==> src/rtl/bus_pkg.sv <==
// Shared definitions for the bus fabric: FSM state encoding, default error word, slave-count limit.
package bus_pkg;

  typedef enum logic [1:0] {
    IDLE = 2'd0,
    WAIT = 2'd1,
    RESP = 2'd2
  } state_t;

  localparam logic [31:0] ERR_WORD_DEF = 32'hDEADBEEF;
  localparam int          NS_MAX       = 8;

endpackage

==> src/rtl/bus_decode.sv <==
// Address decoder: one-hot slave select with lowest-index priority on overlapping windows.
module bus_decode #(
  parameter int AW = 16,
  parameter int NS = 4
) (
  input  logic [AW-1:0]    addr,
  input  logic [NS*AW-1:0] base,
  input  logic [NS*AW-1:0] mask,
  output logic [NS-1:0]    sel,
  output logic             hit
);

  // Walk from the top so the lowest matching index is the one left standing.
  always_comb begin
    sel = '0;
    hit = 1'b0;
    for (int i = NS - 1; i >= 0; i--) begin
      if ((addr & mask[i*AW +: AW]) == base[i*AW +: AW]) begin
        sel    = '0;
        sel[i] = 1'b1;
        hit    = 1'b1;
      end
    end
  end

endmodule

==> src/rtl/bus_fabric.sv <==
// Single-master, NS-slave bus fabric with one outstanding read.
// Define BUS_FABRIC_TIMEOUT_EN to bound the read wait to TIMEOUT cycles.
module bus_fabric
  import bus_pkg::*;
#(
  parameter int                W        = 32,
  parameter int                AW       = 16,
  parameter int                NS       = 4,
  parameter logic [NS*AW-1:0]  BASE     = {NS{AW'(0)}},
  parameter logic [NS*AW-1:0]  MASK     = {NS{AW'(0)}},
  parameter int                TIMEOUT  = 15,
  parameter logic [W-1:0]      ERR_WORD = W'(ERR_WORD_DEF)
) (
  input  logic              clk,
  input  logic              rst_n,
  input  logic [AW-1:0]     m_addr,
  input  logic              m_ren,
  input  logic              m_wen,
  input  logic [W-1:0]      m_wdata,
  input  logic [W/8-1:0]    m_wmask,
  output logic [W-1:0]      m_rdata,
  output logic              m_rd_valid,
  output logic              m_busy,
  output logic              m_err,
  output logic [AW-1:0]     s_addr,
  output logic [W-1:0]      s_wdata,
  output logic [W/8-1:0]    s_wmask,
  output logic [NS-1:0]     s_ren,
  output logic [NS-1:0]     s_wen,
  input  logic [NS*W-1:0]   s_rdata,
  input  logic [NS-1:0]     s_rd_valid
);

  localparam int IW = (NS > 1) ? $clog2(NS) : 1;

  state_t          state, state_nxt;
  logic [IW-1:0]   idx, idx_nxt, sel_idx;
  logic [W-1:0]    rdata_nxt;
  logic            rd_valid_nxt, err_nxt;
  logic [NS-1:0]   sel;
  logic            hit, wr, timed_out;

  bus_decode #(.AW(AW), .NS(NS)) u_decode (
    .addr (m_addr),
    .base (BASE),
    .mask (MASK),
    .sel  (sel),
    .hit  (hit)
  );

  always_comb begin
    sel_idx = '0;
    for (int i = 0; i < NS; i++)
      if (sel[i]) sel_idx = IW'(i);
  end

  assign s_addr  = m_addr;
  assign s_wdata = m_wdata;
  assign s_wmask = m_wmask;
  assign m_busy  = (state != IDLE);

  // A simultaneous read and write is treated as a read only.
  assign wr    = m_wen & ~m_ren;
  assign s_ren = m_busy ? '0 : (sel & {NS{m_ren}});
  assign s_wen = sel & {NS{wr}};

`ifdef BUS_FABRIC_TIMEOUT_EN
  localparam int CW = $clog2(TIMEOUT + 1);
  logic [CW-1:0] cnt, cnt_nxt;

  assign cnt_nxt   = (state == WAIT) ? cnt + CW'(1) : '0;
  assign timed_out = (cnt == CW'(TIMEOUT - 1));

  always_ff @(posedge clk or negedge rst_n) begin
    if (!rst_n) cnt <= '0;
    else        cnt <= cnt_nxt;
  end
`else
  logic [31:0] unused_timeout;
  assign unused_timeout = 32'(TIMEOUT);
  assign timed_out      = 1'b0;
`endif

  always_comb begin
    state_nxt    = state;
    idx_nxt      = idx;
    rdata_nxt    = m_rdata;
    rd_valid_nxt = 1'b0;
    err_nxt      = wr & ~hit;
    case (state)
      IDLE: begin
        if (m_ren) begin
          idx_nxt   = sel_idx;
          state_nxt = hit ? WAIT : RESP;
        end
      end
      WAIT: begin
        if (s_rd_valid[idx]) begin
          rdata_nxt    = s_rdata[idx*W +: W];
          rd_valid_nxt = 1'b1;
          state_nxt    = IDLE;
        end else if (timed_out) begin
          rdata_nxt    = ERR_WORD;
          rd_valid_nxt = 1'b1;
          err_nxt      = 1'b1;
          state_nxt    = IDLE;
        end
      end
      RESP: begin
        rdata_nxt    = '0;
        rd_valid_nxt = 1'b1;
        err_nxt      = 1'b1;
        state_nxt    = IDLE;
      end
      default: state_nxt = IDLE;
    endcase
  end

  always_ff @(posedge clk or negedge rst_n) begin
    if (!rst_n) begin
      state      <= IDLE;
      idx        <= '0;
      m_rdata    <= '0;
      m_rd_valid <= 1'b0;
      m_err      <= 1'b0;
    end else begin
      state      <= state_nxt;
      idx        <= idx_nxt;
      m_rdata    <= rdata_nxt;
      m_rd_valid <= rd_valid_nxt;
      m_err      <= err_nxt;
    end
  end

endmodule

==> config.mk <==
export PLATFORM = asap7
export DESIGN_NAME = bus_fabric
export DESIGN_NICKNAME = d
export VERILOG_FILES = /design/src/rtl/bus_pkg.sv /design/src/rtl/bus_decode.sv /design/src/rtl/bus_fabric.sv
export SDC_FILE = /design/constraint.sdc
export NUM_CORES = 1
export LEC_CHECK = 0
export BUFFER_PORTS_ARGS = -buffer_cell BUFx2_ASAP7_75t_R
export CAP_MARGIN = 20
export CORE_ASPECT_RATIO = 1.25
export CORE_MARGIN = 1.5
export CORE_UTILIZATION = 36
export CORNER = BC
export CTS_CLUSTER_DIAMETER = 20
export DETAILED_ROUTE_END_ITERATION = 8
export PLACE_DENSITY = 0.95
export SYNTH_ARGS = -nofsm -noshare
export SYNTH_HDL_FRONTEND = slang
export SYNTH_SLANG_ARGS = --single-unit
==> constraint.sdc <==
# times in ps, capacitances in fF
create_clock -name clk -period 331 [get_ports clk]
set_clock_uncertainty 15 [all_clocks]
set_input_delay 16.55 -clock clk [delete_from_list [all_inputs] [get_ports clk]]
set_output_delay 16.55 -clock clk [all_outputs]
set_load 1 [all_outputs]
==> asap7_excerpts/config.mk <==
# From asap7/config.mk (excerpt)
# A value set with ?= is a default, which the design's own settings replace.
export DONT_USE_CELLS          = *x1p*_ASAP7* *xp*_ASAP7*
export DONT_USE_CELLS          += SDF* ICG*
export IO_PLACER_H             ?= M4
export IO_PLACER_V             ?= M5
export MIN_ROUTING_LAYER       ?= M2
export MIN_CLK_ROUTING_LAYER   ?= M4
export MAX_ROUTING_LAYER       ?= M7
==> asap7_excerpts/tech.lef <==
# From asap7/lef/asap7_tech_1x_201209.lef (excerpt)
LAYER M2
  TYPE ROUTING ;
  DIRECTION HORIZONTAL ;
  WIDTH 0.018 ;
  PITCH 0.045 0.036 ;
END M2
LAYER M3
  TYPE ROUTING ;
  DIRECTION VERTICAL ;
  PITCH 0.036 ;
  WIDTH 0.018 ;
END M3
LAYER M4
  TYPE ROUTING ;
  DIRECTION HORIZONTAL ;
  PITCH 0.048 ;
  WIDTH 0.024 ;
END M4
LAYER M5
  TYPE ROUTING ;
  DIRECTION VERTICAL ;
  PITCH 0.048 ;
  WIDTH 0.024 ;
END M5
LAYER M6
  TYPE ROUTING ;
  DIRECTION HORIZONTAL ;
  PITCH 0.064 ;
  WIDTH 0.032 ;
END M6
LAYER M7
  TYPE ROUTING ;
  DIRECTION VERTICAL ;
  PITCH 0.064 ;
  WIDTH 0.032 ;
  TYPE ROUTING ;
  DIRECTION VERTICAL ;
END M7
# From asap7/lef/asap7sc7p5t_28_R_1x_220121a.lef (excerpt)
SITE asap7sc7p5t
  CLASS CORE ;
  SIZE 0.054 BY 0.270 ;
END asap7sc7p5t
==> asap7_excerpts/setRC.tcl <==
# From asap7/setRC.tcl (excerpt)
# kohm/um and fF/um, for estimates until the routed wires are extracted.
set_layer_rc -layer M2 -resistance 4.62311E-02 -capacitance 1.84542E-01
set_layer_rc -layer M3 -resistance 3.63251E-02 -capacitance 1.53955E-01
set_layer_rc -layer M4 -resistance 2.03083E-02 -capacitance 1.89434E-01
set_layer_rc -layer M5 -resistance 1.93005E-02 -capacitance 1.71593E-01
set_layer_rc -layer M6 -resistance 1.18619E-02 -capacitance 1.76146E-01
set_layer_rc -layer M7 -resistance 1.25311E-02 -capacitance 1.47030E-01
set_wire_rc -signal -resistance 3.23151E-02 -capacitance 1.73323E-01
set_wire_rc -clock -resistance 5.13971E-02 -capacitance 1.44549E-01
==> asap7_excerpts/cells.lib <==
/* Excerpt of the cell library that the flow read, with its values unchanged. Cells: for some kinds
   of gate, the type with the most total area after synthesis of run 1. Some cells of the worst
   setup path after layout of run 1 are included. Some of that path's arcs have their delay table,
   in full. The other tables are samples, cut to their first index points. Units and nominal
   conditions, the same in each file, are given once. Other cells, attributes and tables are
   omitted. */
/* asap7/lib/NLDM/asap7sc7p5t_AO_RVT_FF_nldm_211120.lib.gz */
library (asap7sc7p5t_AO_RVT_FF_nldm_211120) {
  delay_model : table_lookup;
  capacitive_load_unit (1,ff);
  leakage_power_unit : "1pW";
  time_unit : "1ps";
  voltage_unit : "1V";
  nom_temperature : 0;
  nom_voltage : 0.77;
  operating_conditions (PVT_0P77V_0C) {
    process : 1;
    temperature : 0;
    voltage : 0.77;
  }
  cell (AO21x2_ASAP7_75t_R) {
    area : 0.10206;
    leakage_power () {
      value : 117.924;
    }
    pin (Y) {
      direction : output;
      function : "(A1 * A2) + (B)";
    }
    pin (A1) {
      direction : input;
      capacitance : 0.619635;
    }
    pin (A2) {
      direction : input;
      capacitance : 0.635558;
    }
    pin (B) {
      direction : input;
      capacitance : 0.635811;
    }
  }
}
/* asap7/lib/NLDM/asap7sc7p5t_INVBUF_RVT_FF_nldm_220122.lib.gz */
library (asap7sc7p5t_INVBUF_RVT_FF_nldm_211120) {
  power_lut_template (power_template_7x7_x1) {
    variable_1 : input_transition_time;
    variable_2 : total_output_net_capacitance;
  }
  cell (BUFx2_ASAP7_75t_R) {
    area : 0.0729;
    leakage_power () {
      value : 86.9786;
    }
    pin (Y) {
      direction : output;
      function : "A";
      internal_power () {
        related_pin : "A";
        rise_power (power_template_7x7_x1) {
          index_1 ("5, 10, 20");
          index_2 ("1.44, 2.88");
          values ( \
            "0.225307, 0.235589", \
            "0.218563, 0.227516", \
            "0.212837, 0.219092" \
          );
        }
      }
    }
    pin (A) {
      direction : input;
      capacitance : 0.577042;
    }
  }
}
/* asap7/lib/NLDM/asap7sc7p5t_OA_RVT_FF_nldm_211120.lib.gz */
library (asap7sc7p5t_OA_RVT_FF_nldm_211120) {
  lu_table_template (delay_template_7x7_x1) {
    variable_1 : input_net_transition;
    variable_2 : total_output_net_capacitance;
  }
  cell (OA21x2_ASAP7_75t_R) {
    area : 0.10206;
    pin (Y) {
      direction : output;
      function : "(A1 * B) + (A2 * B)";
      timing () {
        related_pin : "A2";
        timing_sense : positive_unate;
        timing_type : combinational;
        cell_rise (delay_template_7x7_x1) {
          index_1 ("5, 10, 20, 40, 80, 160, 320");
          index_2 ("1.44, 2.88, 5.76, 11.52, 23.04, 46.08, 92.16");
          values ( \
            "15.2143, 17.7537, 22.1247, 30.0631, 45.4002, 75.8248, 136.576", \
            "16.5926, 19.1316, 23.4977, 31.4478, 46.7988, 77.2226, 137.975", \
            "19.3188, 21.8512, 26.2193, 34.1652, 49.5141, 79.9477, 140.704", \
            "23.0486, 25.6471, 30.0836, 38.1596, 53.4996, 83.9296, 144.691", \
            "27.9889, 30.6304, 35.08, 43.1209, 58.5988, 89.0958, 149.844", \
            "34.1235, 36.9987, 41.5767, 49.6588, 64.9275, 95.4723, 156.282", \
            "41.4966, 44.7201, 49.645, 57.9895, 73.3779, 103.632, 164.604" \
          );
        }
      }
    }
    pin (A1) {
      direction : input;
      capacitance : 0.618357;
    }
    pin (A2) {
      direction : input;
      capacitance : 0.64849;
    }
    pin (B) {
      direction : input;
      capacitance : 0.636321;
    }
  }
}
/* asap7/lib/NLDM/asap7sc7p5t_SIMPLE_RVT_FF_nldm_211120.lib.gz */
library (asap7sc7p5t_SIMPLE_RVT_FF_nldm_250407) {
  lu_table_template (delay_template_7x7) {
    variable_1 : input_net_transition;
    variable_2 : total_output_net_capacitance;
  }
  cell (AND3x1_ASAP7_75t_R) {
    area : 0.08748;
    cell_leakage_power : 64.4823;
    leakage_power () {
      value : 64.4823;
    }
    pin (Y) {
      direction : output;
      function : "(A * B * C)";
    }
    pin (A) {
      direction : input;
      capacitance : 0.653322;
    }
    pin (B) {
      direction : input;
      capacitance : 0.612447;
    }
    pin (C) {
      direction : input;
      capacitance : 0.645417;
    }
  }
  cell (NAND2x2_ASAP7_75t_R) {
    area : 0.1458;
    pin (Y) {
      direction : output;
      function : "(!A) + (!B)";
      timing () {
        related_pin : "A";
        timing_sense : negative_unate;
        timing_type : combinational;
        cell_rise (delay_template_7x7) {
          index_1 ("5, 10, 20, 40, 80, 160, 320");
          index_2 ("1.44, 2.88, 5.76, 11.52, 23.04, 46.08, 92.16");
          values ( \
            "7.70223, 9.71987, 13.6363, 21.3366, 36.6264, 67.135, 128.084", \
            "9.34862, 11.3785, 15.3199, 23.0438, 38.3531, 68.8662, 129.848", \
            "12.2252, 14.6549, 18.7669, 26.515, 41.8539, 72.3806, 133.367", \
            "16.3774, 19.5022, 24.8643, 33.517, 48.88, 79.4439, 140.475", \
            "22.4811, 26.5498, 33.5988, 44.9362, 62.9085, 93.5507, 154.657", \
            "31.7285, 37.1278, 46.3945, 61.2255, 84.9883, 121.485, 183.076", \
            "46.8582, 53.7978, 65.5195, 85.1937, 116.415, 164.683, 238.864" \
          );
        }
      }
    }
    pin (A) {
      direction : input;
      capacitance : 2.09909;
    }
    pin (B) {
      direction : input;
      capacitance : 2.22176;
    }
  }
}
/* asap7/lib/NLDM/asap7sc7p5t_SEQ_RVT_FF_nldm_220123.lib */
library (asap7sc7p5t_SEQ_RVT_FF_nldm_220123) {
  power_lut_template (passive_power_template_7x1) {
    variable_1 : input_transition_time;
  }
  cell (DFFASRHQNx1_ASAP7_75t_R) {
    area : 0.37908;
    leakage_power () {
      value : 190.671;
    }
    pin (QN) {
      direction : output;
      function : "IQN";
    }
    pin (CLK) {
      direction : input;
      capacitance : 0.503152;
      internal_power () {
        when : "(!D * !RESETN * !SETN * !QN)";
        rise_power (passive_power_template_7x1) {
          index_1 ("5, 10, 20");
          values ( \
            "0.3345, 0.32966, 0.324972" \
          );
        }
      }
    }
    pin (D) {
      direction : input;
      capacitance : 0.623429;
    }
    pin (RESETN) {
      direction : input;
      capacitance : 0.802909;
    }
    pin (SETN) {
      direction : input;
      capacitance : 1.16446;
    }
    ff (IQN,IQNN) {
      clear : "!SETN";
      clocked_on : "CLK";
      next_state : "!D";
      preset : "!RESETN";
    }
  }
}
After elaboration in Yosys (flattened, before gate mapping)
Index checks and enable logic that the tools add are counted.

storage, ports and cells
  flip-flop bits (word level) = 36
  word-level logic and storage cells = 24
  output and inout port bits = 95
  input bits = 188

operators by class
  bitwise gates (word level) = 2
  reduce and logical (&&, ||, !) cells = 5
  equal/unequal tests = 4
  mux-type cells = 9

operators by type and width
  cell                                            count
  case mux 32 bit (2 select lines)                1
  two-way mux 32 bit                              1
  two-way mux 2 bit                               2
  inequality test 2 bit (second input constant)   2
  case mux 2 bit (2 select lines)                 1
  AND reduction 2 bit                             2
  nonzero test 2 bit                              2
  two-way mux 1 bit                               3
  == test 2 x 1 -> 1 bit (second input constant)  1
  == test 2 bit (second input constant)           1
  zero test 2 bit                                 1
  case mux 1 bit (2 select lines)                 1
  AND 1 bit                                       1
  NOT 1 bit                                       1

Longest topological paths before layout
Gate-level depths: netlist of run 1.

  depth after elaboration = 3
  gate-level depth with buffers = 4
  mapped depth without buffers = 3

Modules after synthesis
From an unflattened synthesis of run 1, not the netlist that was laid out.

unflattened totals
  cells, all modules = 718
  area total of the unflattened synthesis = 80.161 sq um

modules (own cells, without submodules)
  module      times used  cells each  area an instance (sq um)  seq. area each (sq um)
  bus_fabric  1           563         61.061                    14.405
  bus_decode  1           155         19.100                    0.000

Worst setup path after synthesis of run 1
OpenSTA, ideal clock, no wires.

  path kind = reg-to-reg
  from = register state[0]
  to = register m_rdata[8]
  buffers on the path = 1
  library setup time = 14.6 ps
  arrival = 111.0 ps
  required time = 301.4 ps
  path slack = 190.4 ps
  cell stages (with the launch flop) = 5
  period minus slack after synthesis = 140.6 ps
  path through = DFFASRHQNx1 > INVx4 > BUFx3 > AND3x1 > AO21x2

between the ends
  word-level cells in the longest chain between the ends = 3
  elaborated cells between the ends (all ways) = 6
  classes of those cells = eq/ne: 3; mux: 1; reduce/logical: 2

ends and longest elaborated chain
  element                                                                       line               source
  from (decl)                                                                   bus_fabric.sv:36   state_t state, state_nxt;
  from (signal assigned)                                                        bus_fabric.sv:127  state <= state_nxt;
  == test 2 x 1 -> 1 bit / == test 2 bit (equally long branches)                bus_fabric.sv:90   case (state)
  inequality test 2 bit (no line) / nonzero test 2 bit (equally long branches)  --
  AND reduction 2 bit (no line)                                                 --
  to (signal assigned)                                                          bus_fabric.sv:129  m_rdata <= rdata_nxt;
  to (decl)                                                                     bus_fabric.sv:21   output logic [W-1:0] m_rdata,

Parallel ways exist; a longest one is shown, timed or not.
A chain may end at the register's enable or synchronous reset.

Worst setup path in the final report of run 1
  from = register state[0]
  to = register m_rdata[17]

Same word-level chain as after synthesis.

Cells and area after synthesis of run 1, for the excerpt's cell types
instances and area
  library cell     count  area of all instances (sq um)
  DFFASRHQNx1      34     12.889
  BUFx2            62     4.520
  AO21x2           27     2.756
  AND3x1           31     2.712
  OA21x2           2      0.204
  NAND2x2          1      0.146
  other types (9)  52     3.135
  all cells        209    26.361

Slew, load and delay along the final worst setup path of run 1
With extracted wires. A load is pins plus wire; the timer also models wire resistance, so a delay can differ from the table's value at that load.

launch
  path kind = reg-to-reg
  clock arrival at the launching flip-flop = 36.9 ps

arc by arc
  library cell  arc      edge in and out  input wire delay (ps)  input slew (ps)  load capacitance (fF)  arc delay (ps)
  DFFASRHQNx1   CLK->QN  rise->rise       0.0                    22.7             3.46                   52.9
  INVx4         A->Y     rise->fall       0.4                    31.5             30.72                  25.8
  NAND2x2       A->Y     fall->rise       8.8                    54.6             27.52                  58.2
  OA21x2        A2->Y    rise->rise       4.5                    100.1            0.79                   28.3
  BUFx2         A->Y     rise->rise       0.1                    9.2              0.71                   12.9

at the end point
  arrival = 228.8 ps
  required time = 341.4 ps
  path slack = 112.6 ps

==> results of run 1 <==
## tightest hold or removal path, stage by stage
cell,delay (ps)
BUFx2,10
BUFx2,11
BUFx2,44
## power by group
group | switching (W) | internal [W] | leakage [nW]
registers | 0.0000104 | 0.000171 | 3.91
logic | 0.0000762 | 0.0000891 | 11.2
clock network | 0.0000505 | 0.0000610 | 0.674
total | 0.000137 | 0.000321 | 15.8
## metal layers
| metal | routed length [um] | vias to the layer above | global-route usage (%) | share of wire, % |
|---|---|---|---|---|
| M4 | 96 | 114 | 3.617 | 14 |
| M6 | 2 | 0 | 0.4335 | 0.29 |
| M3 | 322 | 185 | 12.18 | 47 |
| M2 | 192 | 1052 | 9.936 | 28 |
| M5 | 67 | 16 | 3.657 | 9.8 |
| M1 | - | 778 | - | - |
| M7 | 0 | - | 0 | 0 |
## logic make-up after synthesis
logic type / count (synthesis)
AO/OA/AOI/OAI: 34
flip-flops: 34
buffers and inverters: 105
other: 2
AND/OR/NAND/NOR: 34
## cell type report
type	instances	share of cell area (%)
Inverter	36	4.518
Multi-Input combinational cell	68	17.95
Tie cell	41	5.006
Tap cell	68	5.535
Sequential cell	34	35.98
Timing Repair Buffer	141	28.69
Clock buffer	7	2.320
## registers in the layout, summed over array words and instances, names as in the netlist
register and count:
m_rdata 32, state 1, m_rd_valid 1
## repair_timing
action / 4_1_cts / 5_1_grt
hold buffers: 69 / 0
endpoints found under the setup margin: 0 / 0
endpoints found under the hold margin: 67 / 0
setup buffers: 0 / 0
## Yosys cell counts
library cell and n:
TIEHIx1 1, OA21x2 2, AND2x2 2, NAND2x2 1, BUFx2 62, BUFx4f 1
BUFx3 3, INVx1 35, DFFASRHQNx1 34, INVx4 1, AO21x1 5, AO21x2 27
AND3x1 31, BUFx6f 3, TIELOx1 1
## per-stage QoR
stage          setup slack (ps)  hold WS, ps   power, W  std cells
2_1_floorplan             190.4       -15.35  0.0002949        248
3_3_place_gp              138.2        17.90  0.0003275        319
3_5_place_dp              135.0        17.99  0.0003300        319
4_1_cts                   119.9       0.5520  0.0004590        395
5_1_grt                   108.8       0.1047  0.0004732        395
6_report                  112.6       0.7517  0.0004577        395
## final timing paths
kind | end | slack [ps]
max | m_rdata[17]$_DFFE_PN0P_ | 113
min | m_rdata[5]$_DFFE_PN0P_ | 0.8
max reg2reg | m_rdata[17]$_DFFE_PN0P_ | 113
min reg2reg | m_rdata[18]$_DFFE_PN0P_ | 33
max in group asynchronous | m_rdata[16]$_DFFE_PN0P_ | 270
min in group clk | state[0]$_DFFE_PN0P_ | 2
==> impl_metrics.env, run 1 <==
export IMPL_first_global_vias=2138
export IMPL_floorplan_die_area_um2=133.9
export IMPL_synthTopCellsByArea="DFFASRHQNx1, BUFx2, AO21x2"
export IMPL_multi_input_area_um2=6.430
export IMPL_final_max_slew_viol_count=0
export IMPL_cts_htree_levels=2
export IMPL_path_delay_family="simple AND/OR/NAND/NOR gates"
export IMPL_pwr_density_cell_mw_per_mm2=12780
export IMPL_synth_top_area_cell="DFFASRHQNx1"
export IMPL_final_cell_mix="BUFx2, INVx1, DFFASRHQNx1, TIEHIx1, AND3x1"
export IMPL_finalNetCount=515
export IMPL_yosysUniqueCellTypes=15
export IMPL_critical_path_endpoint_type="flop"
export IMPL_hold_path_class="in2async"
export IMPL_yosys_area_share_adder_pct=0
export IMPL_grt_ovfl_total=0
export IMPL_vias=2145
export IMPL_ir_worst_vdd_v=0.002590
export IMPL_critPathBufInv=2
export IMPL_timing_fmax_ghz=4.578
export IMPL_yosysTopAreaCellShare_pct=48.89
export IMPL_synthXorXnorAreaFrac_pct=0
export IMPL_via_per_inst=5.430
export IMPL_avgSynthCellArea_um2=0.1261
export IMPL_yosys_area_share_simple_pct=11.50
export IMPL_clock_path_buffers=2
export IMPL_critPathLaunchType="flop"
export IMPL_min_period_ps=218.4
export IMPL_drt_first_pass_iters=2
export IMPL_hold_viol_final=0
export IMPL_rows=34
export IMPL_ys_seq_area_share_pct=48.89
export IMPL_cts_buffers=5
export IMPL_tightestPinTransition_ps=116.8
export IMPL_final_util_pct=51.25
export IMPL_core_um2=69.90
export IMPL_synth_cells=209
export IMPL_drc=0
export IMPL_place_hpwl_um=445
export IMPL_critical_path_arrival_ps=229
export IMPL_slowest_delay_ps=58
export IMPL_clock_root_buffer="BUFx2"
export IMPL_wl_per_cell_um=1.724
export IMPL_r2r_cells=4
export IMPL_leakagePower_nw=15.83
export IMPL_maxSlewHeadroom_pct=63.51
export IMPL_synth_compound_area_share_pct=12.89
export IMPL_synth_comb_area_leader="buffers and inverters"
export IMPL_outcome="finished, final reports clean"
export IMPL_maxCapViolations=0
export IMPL_fin_area_um2=35.82
export IMPL_r2r_start="state[0]$_DFFE_PN0P_"
export IMPL_grt_max_degree=36
export IMPL_cp_required_ps=341
export IMPL_fin_crit_sh_pct=65.99
export IMPL_place_gp_congestion=0.5152
export IMPL_seq_area_um2=12.89
export IMPL_drt_iter0_drc=51
export IMPL_ys_seq_elements=34
export IMPL_cp_cell_sequence="INVx4 -> NAND2x2 -> OA21x2 -> BUFx2"
export IMPL_boundaryPins=283
export IMPL_die_w_um=10.65
export IMPL_cts_clk_slew_worst_paths_ps=23
export IMPL_worst_setup_path_type="reg2reg"
export IMPL_fillers=306
export IMPL_postRouteAntennaNets=0
export IMPL_cp_depth=4
export IMPL_clk_latency_ps=37
export IMPL_gr_usage_all_layers_pct=6.034
export IMPL_place_area_um2=29.96
export IMPL_crit_fanout=35
export IMPL_yosys_warnings=1
export IMPL_setup_viol=0
export IMPL_cts_tree="done"
export IMPL_die_y_um=12.57
export IMPL_drive_gt1_share_pct=55.35
export IMPL_n_antenna_cell=0
export IMPL_routed_wl_um=681
export IMPL_grt_pass1_wl_mm=1.036
export IMPL_syn_cell_area_um2=26.36
export IMPL_start_util_pct=37.71
export IMPL_cp_startpoint="state[0]$_DFFE_PN0P_"
export IMPL_crit_slowest_cell="NAND2x2"
export IMPL_tns_ps=0
export IMPL_rsz0062_at_grt="false"
export IMPL_cts_repair_resized=0
export IMPL_io_buffers=72
export IMPL_final_common_cell="BUFx2"
export IMPL_syn_to_final_growth_pct=35.89
export IMPL_clkSinkCount=34
Power figures use the tool's default switching activity.
==> inputs of run 2 (changes only) <==
--- a/config.mk
+++ b/config.mk
@@ -9,11 +9,11 @@
 export CAP_MARGIN = 20
 export CORE_ASPECT_RATIO = 1.25
 export CORE_MARGIN = 1.5
-export CORE_UTILIZATION = 36
+export CORE_UTILIZATION = 30
 export CORNER = BC
 export CTS_CLUSTER_DIAMETER = 20
 export DETAILED_ROUTE_END_ITERATION = 8
-export PLACE_DENSITY = 0.95
+export PLACE_DENSITY = 0.86
 export SYNTH_ARGS = -nofsm -noshare
 export SYNTH_HDL_FRONTEND = slang
 export SYNTH_SLANG_ARGS = --single-unit
==> constraint.sdc (replaced) <==
# times in ps, capacitances in fF
create_clock -name clk -period 190 [get_ports clk]
set_clock_uncertainty 15 [all_clocks]
set_input_delay 9.5 -clock clk [delete_from_list [all_inputs] [get_ports clk]]
set_output_delay 9.5 -clock clk [all_outputs]
set_load 1 [all_outputs]
==> impl_metrics.env, run 2 (synthesis results as in run 1) <==
export IMPL_clkSinkCount=34
export IMPL_syn_to_final_growth_pct=40.21
export IMPL_ir_worst_vdd_v=0.003754
export IMPL_hold_path_class="in2reg"
export IMPL_final_max_slew_viol_count=0
export IMPL_timing_fmax_ghz=5.533
export IMPL_crit_fanout=17
export IMPL_m4_length_um=92
export IMPL_cts_htree_levels=2
export IMPL_hold_viol_final=0
export IMPL_swShare_pct=31.36
export IMPL_finalNetCount=530
export IMPL_pwr_density_cell_mw_per_mm2=20430
export IMPL_largest_register="m_rdata"
export IMPL_io_buffers=72
export IMPL_sequentialPowerShare_pct=41.7
export IMPL_grt_pass1_wl_mm=1.060
export IMPL_drt_first_pass_iters=3
export IMPL_routed_wl_um=740
export IMPL_critPathLaunchType="flop"
export IMPL_crit_slowest_cell="DFFASRHQNx1"
export IMPL_leakagePower_nw=16.32
export IMPL_gr_usage_all_layers_pct=5.600
export IMPL_final_common_cell="BUFx2"
export IMPL_die_y_um=13.48
export IMPL_clock_path_buffers=2
export IMPL_wl_m3_um=336
export IMPL_clock_root_buffer="BUFx2"
export IMPL_largest_reg_flops=32
export IMPL_maxSlewHeadroom_pct=64.95
export IMPL_maxCapViolations=0
export IMPL_reg_top3="m_rdata x32, m_rd_valid x1, state x1"
export IMPL_clkPwrFrac_pct=18.8
export IMPL_critical_path_endpoint_type="flop"
export IMPL_cts_buffers=5
export IMPL_fin_crit_sh_pct=95.13
export IMPL_seq_area_um2=12.89
export IMPL_hold_slack_ps=2.579
export IMPL_grt_busiest_layer="M3"
export IMPL_boundaryPins=283
export IMPL_path_delay_family="flip-flops"
export IMPL_multi_input_area_um2=6.517
export IMPL_n_antenna_cell=0
export IMPL_tns_ps=0
export IMPL_m2Wirelength_um=242
export IMPL_place_gp_congestion=0.5295
export IMPL_critPathBufInv=1
export IMPL_cts_tree="done"
export IMPL_p_int_w=0.0005183
export IMPL_clk_latency_ps=37
export IMPL_outcome="finished, final reports clean"
export IMPL_floorplan_die_area_um2=153.5
export IMPL_setup_viol=0
export IMPL_postRouteAntennaNets=0
export IMPL_drt_iter0_drc=31
export IMPL_place_hpwl_um=479.2
export IMPL_die_w_um=11.38
export IMPL_grt_max_degree=35
export IMPL_rsz0062_at_grt="false"
export IMPL_grtUsagem4_pct=3.508
export IMPL_p_sw_w=0.0002369
export IMPL_cp_required_ps=199
export IMPL_wl_per_cell_um=1.775
export IMPL_via_per_inst=5.350
export IMPL_use_m2_pct=9.693
export IMPL_vias=2231
export IMPL_slowest_delay_ps=53
export IMPL_final_cell_mix="BUFx2, INVx1, DFFASRHQNx1, TIEHIx1, AND3x1"
export IMPL_core_um2=85.88
export IMPL_p_total_w=0.0007552
export IMPL_fillers=429
export IMPL_cts_repair_resized=0
export IMPL_min_period_ps=180.7
export IMPL_start_util_pct=30.70
export IMPL_cp_cell_sequence="INVx4 -> NAND2x1 -> AO21x2"
export IMPL_grt_util_m3_pct=10.97
export IMPL_worst_setup_path_type="reg2reg"
export IMPL_p_comb_share_pct=39.5
export IMPL_rows=38
export IMPL_critical_path_arrival_ps=190
export IMPL_tightestPinTransition_ps=112.2
export IMPL_drive_gt1_share_pct=56.89
export IMPL_first_global_vias=2101
export IMPL_grt_ovfl_total=0
export IMPL_cts_setup_buffers=0
export IMPL_cts_clk_slew_worst_paths_ps=21
export IMPL_drc=0
run 2: worst register-to-register path, stage delays in order (launching register included):
cell and delay, ps:
DFFASRHQNx1 53, INVx4 18, NAND2x1 52, AO21x2 29
run 2: per-layer routing:
metal | up-vias | part of all wire (%)
M7 | - | 0
M3 | 158 | 45
M5 | 14 | 9.1
M2 | 1122 | 33
M1 | 808 | -
M4 | 129 | 12
M6 | 0 | 0.14
run 2: layout make-up:
| type | count | share of cell area, % |
|---|---|---|
| tie cells | 41 | 4.852 |
| well taps | 76 | 5.996 |
| inverters | 36 | 4.379 |
| flip-flops and latches | 34 | 34.87 |
| multi-input cells | 69 | 17.63 |
| repair buffers | 155 | 30.81 |
| clock buffers | 6 | 1.460 |
run 2: worst paths after layout:
path	start	end	slack, ps	cells after the start
hold reg to reg	m_rdata[18]$_DFFE_PN0P_	m_rdata[18]$_DFFE_PN0P_	33	2
min in group asynchronous	rst_n	m_rdata[22]$_DFFE_PN0P_	8	4
hold / removal	s_rdata[12]	m_rdata[12]$_DFFE_PN0P_	3	5
max in group asynchronous	rst_n	m_rdata[15]$_DFFE_PN0P_	127	4
setup / recovery	state[0]$_DFFE_PN0P_	m_rdata[22]$_DFFE_PN0P_	9	3
setup reg to reg	state[0]$_DFFE_PN0P_	m_rdata[22]$_DFFE_PN0P_	9	3
run 2: power by group through the flow:
stage               Combinational (W)  Clock [W]  Sequential, W
floorplan                    0.000194          0       0.000320
detailed placement           0.000259          0       0.000322
global placement             0.000255          0       0.000321
finish                       0.000298   0.000142       0.000315
global route                 0.000316   0.000155       0.000317
CTS                          0.000294   0.000146       0.000315
run 2: repair_timing:
action,CTS,global route
setup endpoints to repair,0,1
endpoints found under the hold margin,68,9
hold buffers,72,9
run 2: per-stage QoR:
step | instances | utilization (%) | setup WS, ps | area [um^2]
after floorplan | 248 | - | 49.35 | 28.07
after global placement | 329 | 35.43 | 16.17 | 30.43
after detailed placement | 329 | 35.43 | 13.62 | 30.43
after CTS | 407 | 42.17 | 4.239 | 36.22
after global routing | 417 | 43.04 | 1.871 | 36.96
final | 417 | 43.04 | 9.257 | 36.96
==> inputs of run 3 (changes only) <==
--- a/config.mk
+++ b/config.mk
@@ -7,8 +7,8 @@
 export LEC_CHECK = 0
 export BUFFER_PORTS_ARGS = -buffer_cell BUFx2_ASAP7_75t_R
 export CAP_MARGIN = 20
-export CORE_ASPECT_RATIO = 1.25
-export CORE_MARGIN = 1.5
+export CORE_ASPECT_RATIO = 1.4
+export CORE_MARGIN = 1
 export CORE_UTILIZATION = 30
 export CORNER = BC
 export CTS_CLUSTER_DIAMETER = 20
==> constraint.sdc (replaced) <==
# times in ps, capacitances in fF
create_clock -name clk -period 190 [get_ports clk]
set_clock_uncertainty 15 [all_clocks]
set_input_delay 9.5 -clock clk [delete_from_list [all_inputs] [get_ports clk]]
set_output_delay 9.5 -clock clk [all_outputs]
set_load 10 [all_outputs]
==> impl_metrics.env, run 3 (synthesis results as in run 1) <==
export IMPL_final_max_slew_viol_count=0
export IMPL_clkSinkCount=34
export IMPL_sequentialPowerShare_pct=29.7
export IMPL_via_per_inst=5.013
export IMPL_largest_reg_flops=32
export IMPL_ir_worst_vdd_v=0.006035
export IMPL_wl_per_cell_um=1.471
export IMPL_gr_usage_all_layers_pct=6.349
export IMPL_hold_path_class="in2reg"
export IMPL_p_comb_share_pct=50.0
export IMPL_grt_pass1_wl_mm=1.028
export IMPL_grt_ovfl_total=0
export IMPL_drc=0
export IMPL_rows=40
export IMPL_clkPwrFrac_pct=20.3
export IMPL_die_y_um=13.09
export IMPL_tns_ps=0
export IMPL_final_common_cell="BUFx2"
export IMPL_routed_wl_um=668
export IMPL_syn_to_final_growth_pct=51.27
export IMPL_finalNetCount=561
export IMPL_min_period_ps=185.7
export IMPL_pwr_density_cell_mw_per_mm2=26770
export IMPL_postRouteAntennaNets=0
export IMPL_reg_top3="m_rdata x32, m_rd_valid x1, state x1"
export IMPL_seq_area_um2=12.89
export IMPL_swShare_pct=41.97
export IMPL_critical_path_endpoint_type="flop"
export IMPL_fillers=427
export IMPL_fin_ws_ps=4.270
export IMPL_hp_start="s_rdata[17]"
export IMPL_boundaryPins=283
export IMPL_tightestPinTransition_ps=113.4
export IMPL_leakagePower_nw=18.55
export IMPL_r2r_cells=6
export IMPL_critPathLaunchType="flop"
export IMPL_maxSlewHeadroom_pct=64.58
export IMPL_clk_latency_ps=41
export IMPL_outcome="finished, final reports clean"
export IMPL_place_hpwl_um=408.3
export IMPL_reg2reg_slack_ps=4
export IMPL_place_gp_congestion=0.5340
export IMPL_hold_depth=5
export IMPL_hold_viol_final=0
export IMPL_maxCapViolations=0
export IMPL_start_util_pct=30.96
export IMPL_vias=2276
export IMPL_cts_htree_levels=2
export IMPL_timing_fmax_ghz=5.384
export IMPL_hold_slack_ps=1.845
export IMPL_setup_viol=0
export IMPL_whs_endpoint="m_rdata[17]$_DFFE_PN0P_"
export IMPL_rr_endpoint="m_rdata[2]$_DFFE_PN0P_"
export IMPL_p_int_w=0.0006194
export IMPL_n_antenna_cell=0
export IMPL_cts_tree="done"
export IMPL_crit_fanout=34
export IMPL_rsz0062_at_grt="false"
export IMPL_p_sw_w=0.0004479
export IMPL_p_total_w=0.001067
export IMPL_worst_setup_path_type="reg2reg"
export IMPL_clock_path_buffers=2
export IMPL_core_um2=85.15
export IMPL_clock_root_buffer="BUFx4"
export IMPL_cp_required_ps=203
export IMPL_post_place_ws_ps=35.12
export IMPL_floorplan_die_area_um2=129.9
export IMPL_cts_clk_slew_worst_paths_ps=15
export IMPL_fin_crit_sh_pct=97.75
export IMPL_drive_gt1_share_pct=60.96
export IMPL_multi_input_area_um2=6.430
export IMPL_io_buffers=72
export IMPL_grt_max_degree=35
export IMPL_die_w_um=9.922
export IMPL_first_global_vias=2237
export IMPL_cts_buffers=5
export IMPL_drt_iter0_drc=42
export IMPL_largest_register="m_rdata"
export IMPL_critical_path_arrival_ps=199
export IMPL_r2r_start="state[0]$_DFFE_PN0P_"
export IMPL_drt_first_pass_iters=4
export IMPL_final_cell_mix="BUFx2, INVx1, DFFASRHQNx1, TIEHIx1, AND3x1"
==> run 3: cell types whose count changed in the layout (fill, tap and decap cells not counted) <==
| cell | before | now |
|---|---|---|
| BUFx4 | 0 | 5 |
| BUFx2 | 158 | 183 |
| BUFx3 | 1 | 3 |
| BUFx12 | 0 | 1 |
| NAND2x1 | 1 | 0 |
| BUFx6f | 1 | 2 |
==> run 3: how the worst max path moves through the flow <==
stage / startpoint / endpoint / cells past startpoint
5_1_grt: state[0]$_DFFE_PN0P_ / m_rdata[3]$_DFFE_PN0P_ / 6
6_report: state[0]$_DFFE_PN0P_ / m_rdata[2]$_DFFE_PN0P_ / 6
2_1_floorplan: state[0]$_DFFE_PN0P_ / m_rdata[10]$_DFFE_PN0P_ / 4
3_5_place_dp: state[0]$_DFFE_PN0P_ / m_rdata[13]$_DFFE_PN0P_ / 4
3_3_place_gp: state[0]$_DFFE_PN0P_ / m_rdata[13]$_DFFE_PN0P_ / 4
4_1_cts: state[0]$_DFFE_PN0P_ / m_busy / 3
==> run 3: power by group through the flow <==
stage,Clock (W),Combinational [W],Sequential (W)
after floorplan,0,0.000470,0.000320
after global placement,0,0.000459,0.000321
after detailed placement,0,0.000462,0.000322
after CTS,0.000222,0.000526,0.000316
after global routing,0.000228,0.000551,0.000319
final,0.000217,0.000534,0.000317
==> run 3: area by class of cell <==
| type | count | area share (%) |
|---|---|---|
| repair buffers | 187 | 34.66 |
| multi-input cells | 68 | 16.12 |
| well taps | 80 | 5.850 |
| inverters | 36 | 4.059 |
| clock buffers | 8 | 2.486 |
| flip-flops and latches | 34 | 32.32 |
| tie cells | 41 | 4.497 |
==> run 3: timing repair <==
action | CTS | global route
setup endpoints to repair | 0 | 1
hold buffers | 104 | 7
gates resized for setup | 0 | 1
setup buffers | 0 | 0
hold endpoints to repair | 67 | 3
==> run 3: worst max-delay path, stage by stage, from the launching register on <==
cell and delay [ps]:
DFFASRHQNx1 52, INVx4 11, BUFx6f 20, AND3x1 25, BUFx2 13, AO21x2 11
BUFx2 12
==> run 3: per-stage QoR <==
stage | utilization (%) | cells | area [um^2]
after detailed placement | 36.15 | 335 | 30.78
after global routing | 46.83 | 454 | 39.88
after global placement | 36.15 | 335 | 30.78
after floorplan | - | 248 | 28.07
final | 46.83 | 454 | 39.88
after CTS | 46.22 | 447 | 39.35
==> run 3: layer usage <==
| metal | GRT usage (%) | vias to the layer above | part of all wire [%] | routed length, um |
|---|---|---|---|---|
| M1 | - | 871 | - | - |
| M2 | 10.42 | 1104 | 30 | 203 |
| M3 | 13.54 | 175 | 49 | 328 |
| M4 | 3.374 | 112 | 11 | 74 |
| M5 | 3.752 | 14 | 9.0 | 60 |
| M6 | 0.2918 | 0 | 0.15 | 1 |
| M7 | 0 | - | 0 | 0 |
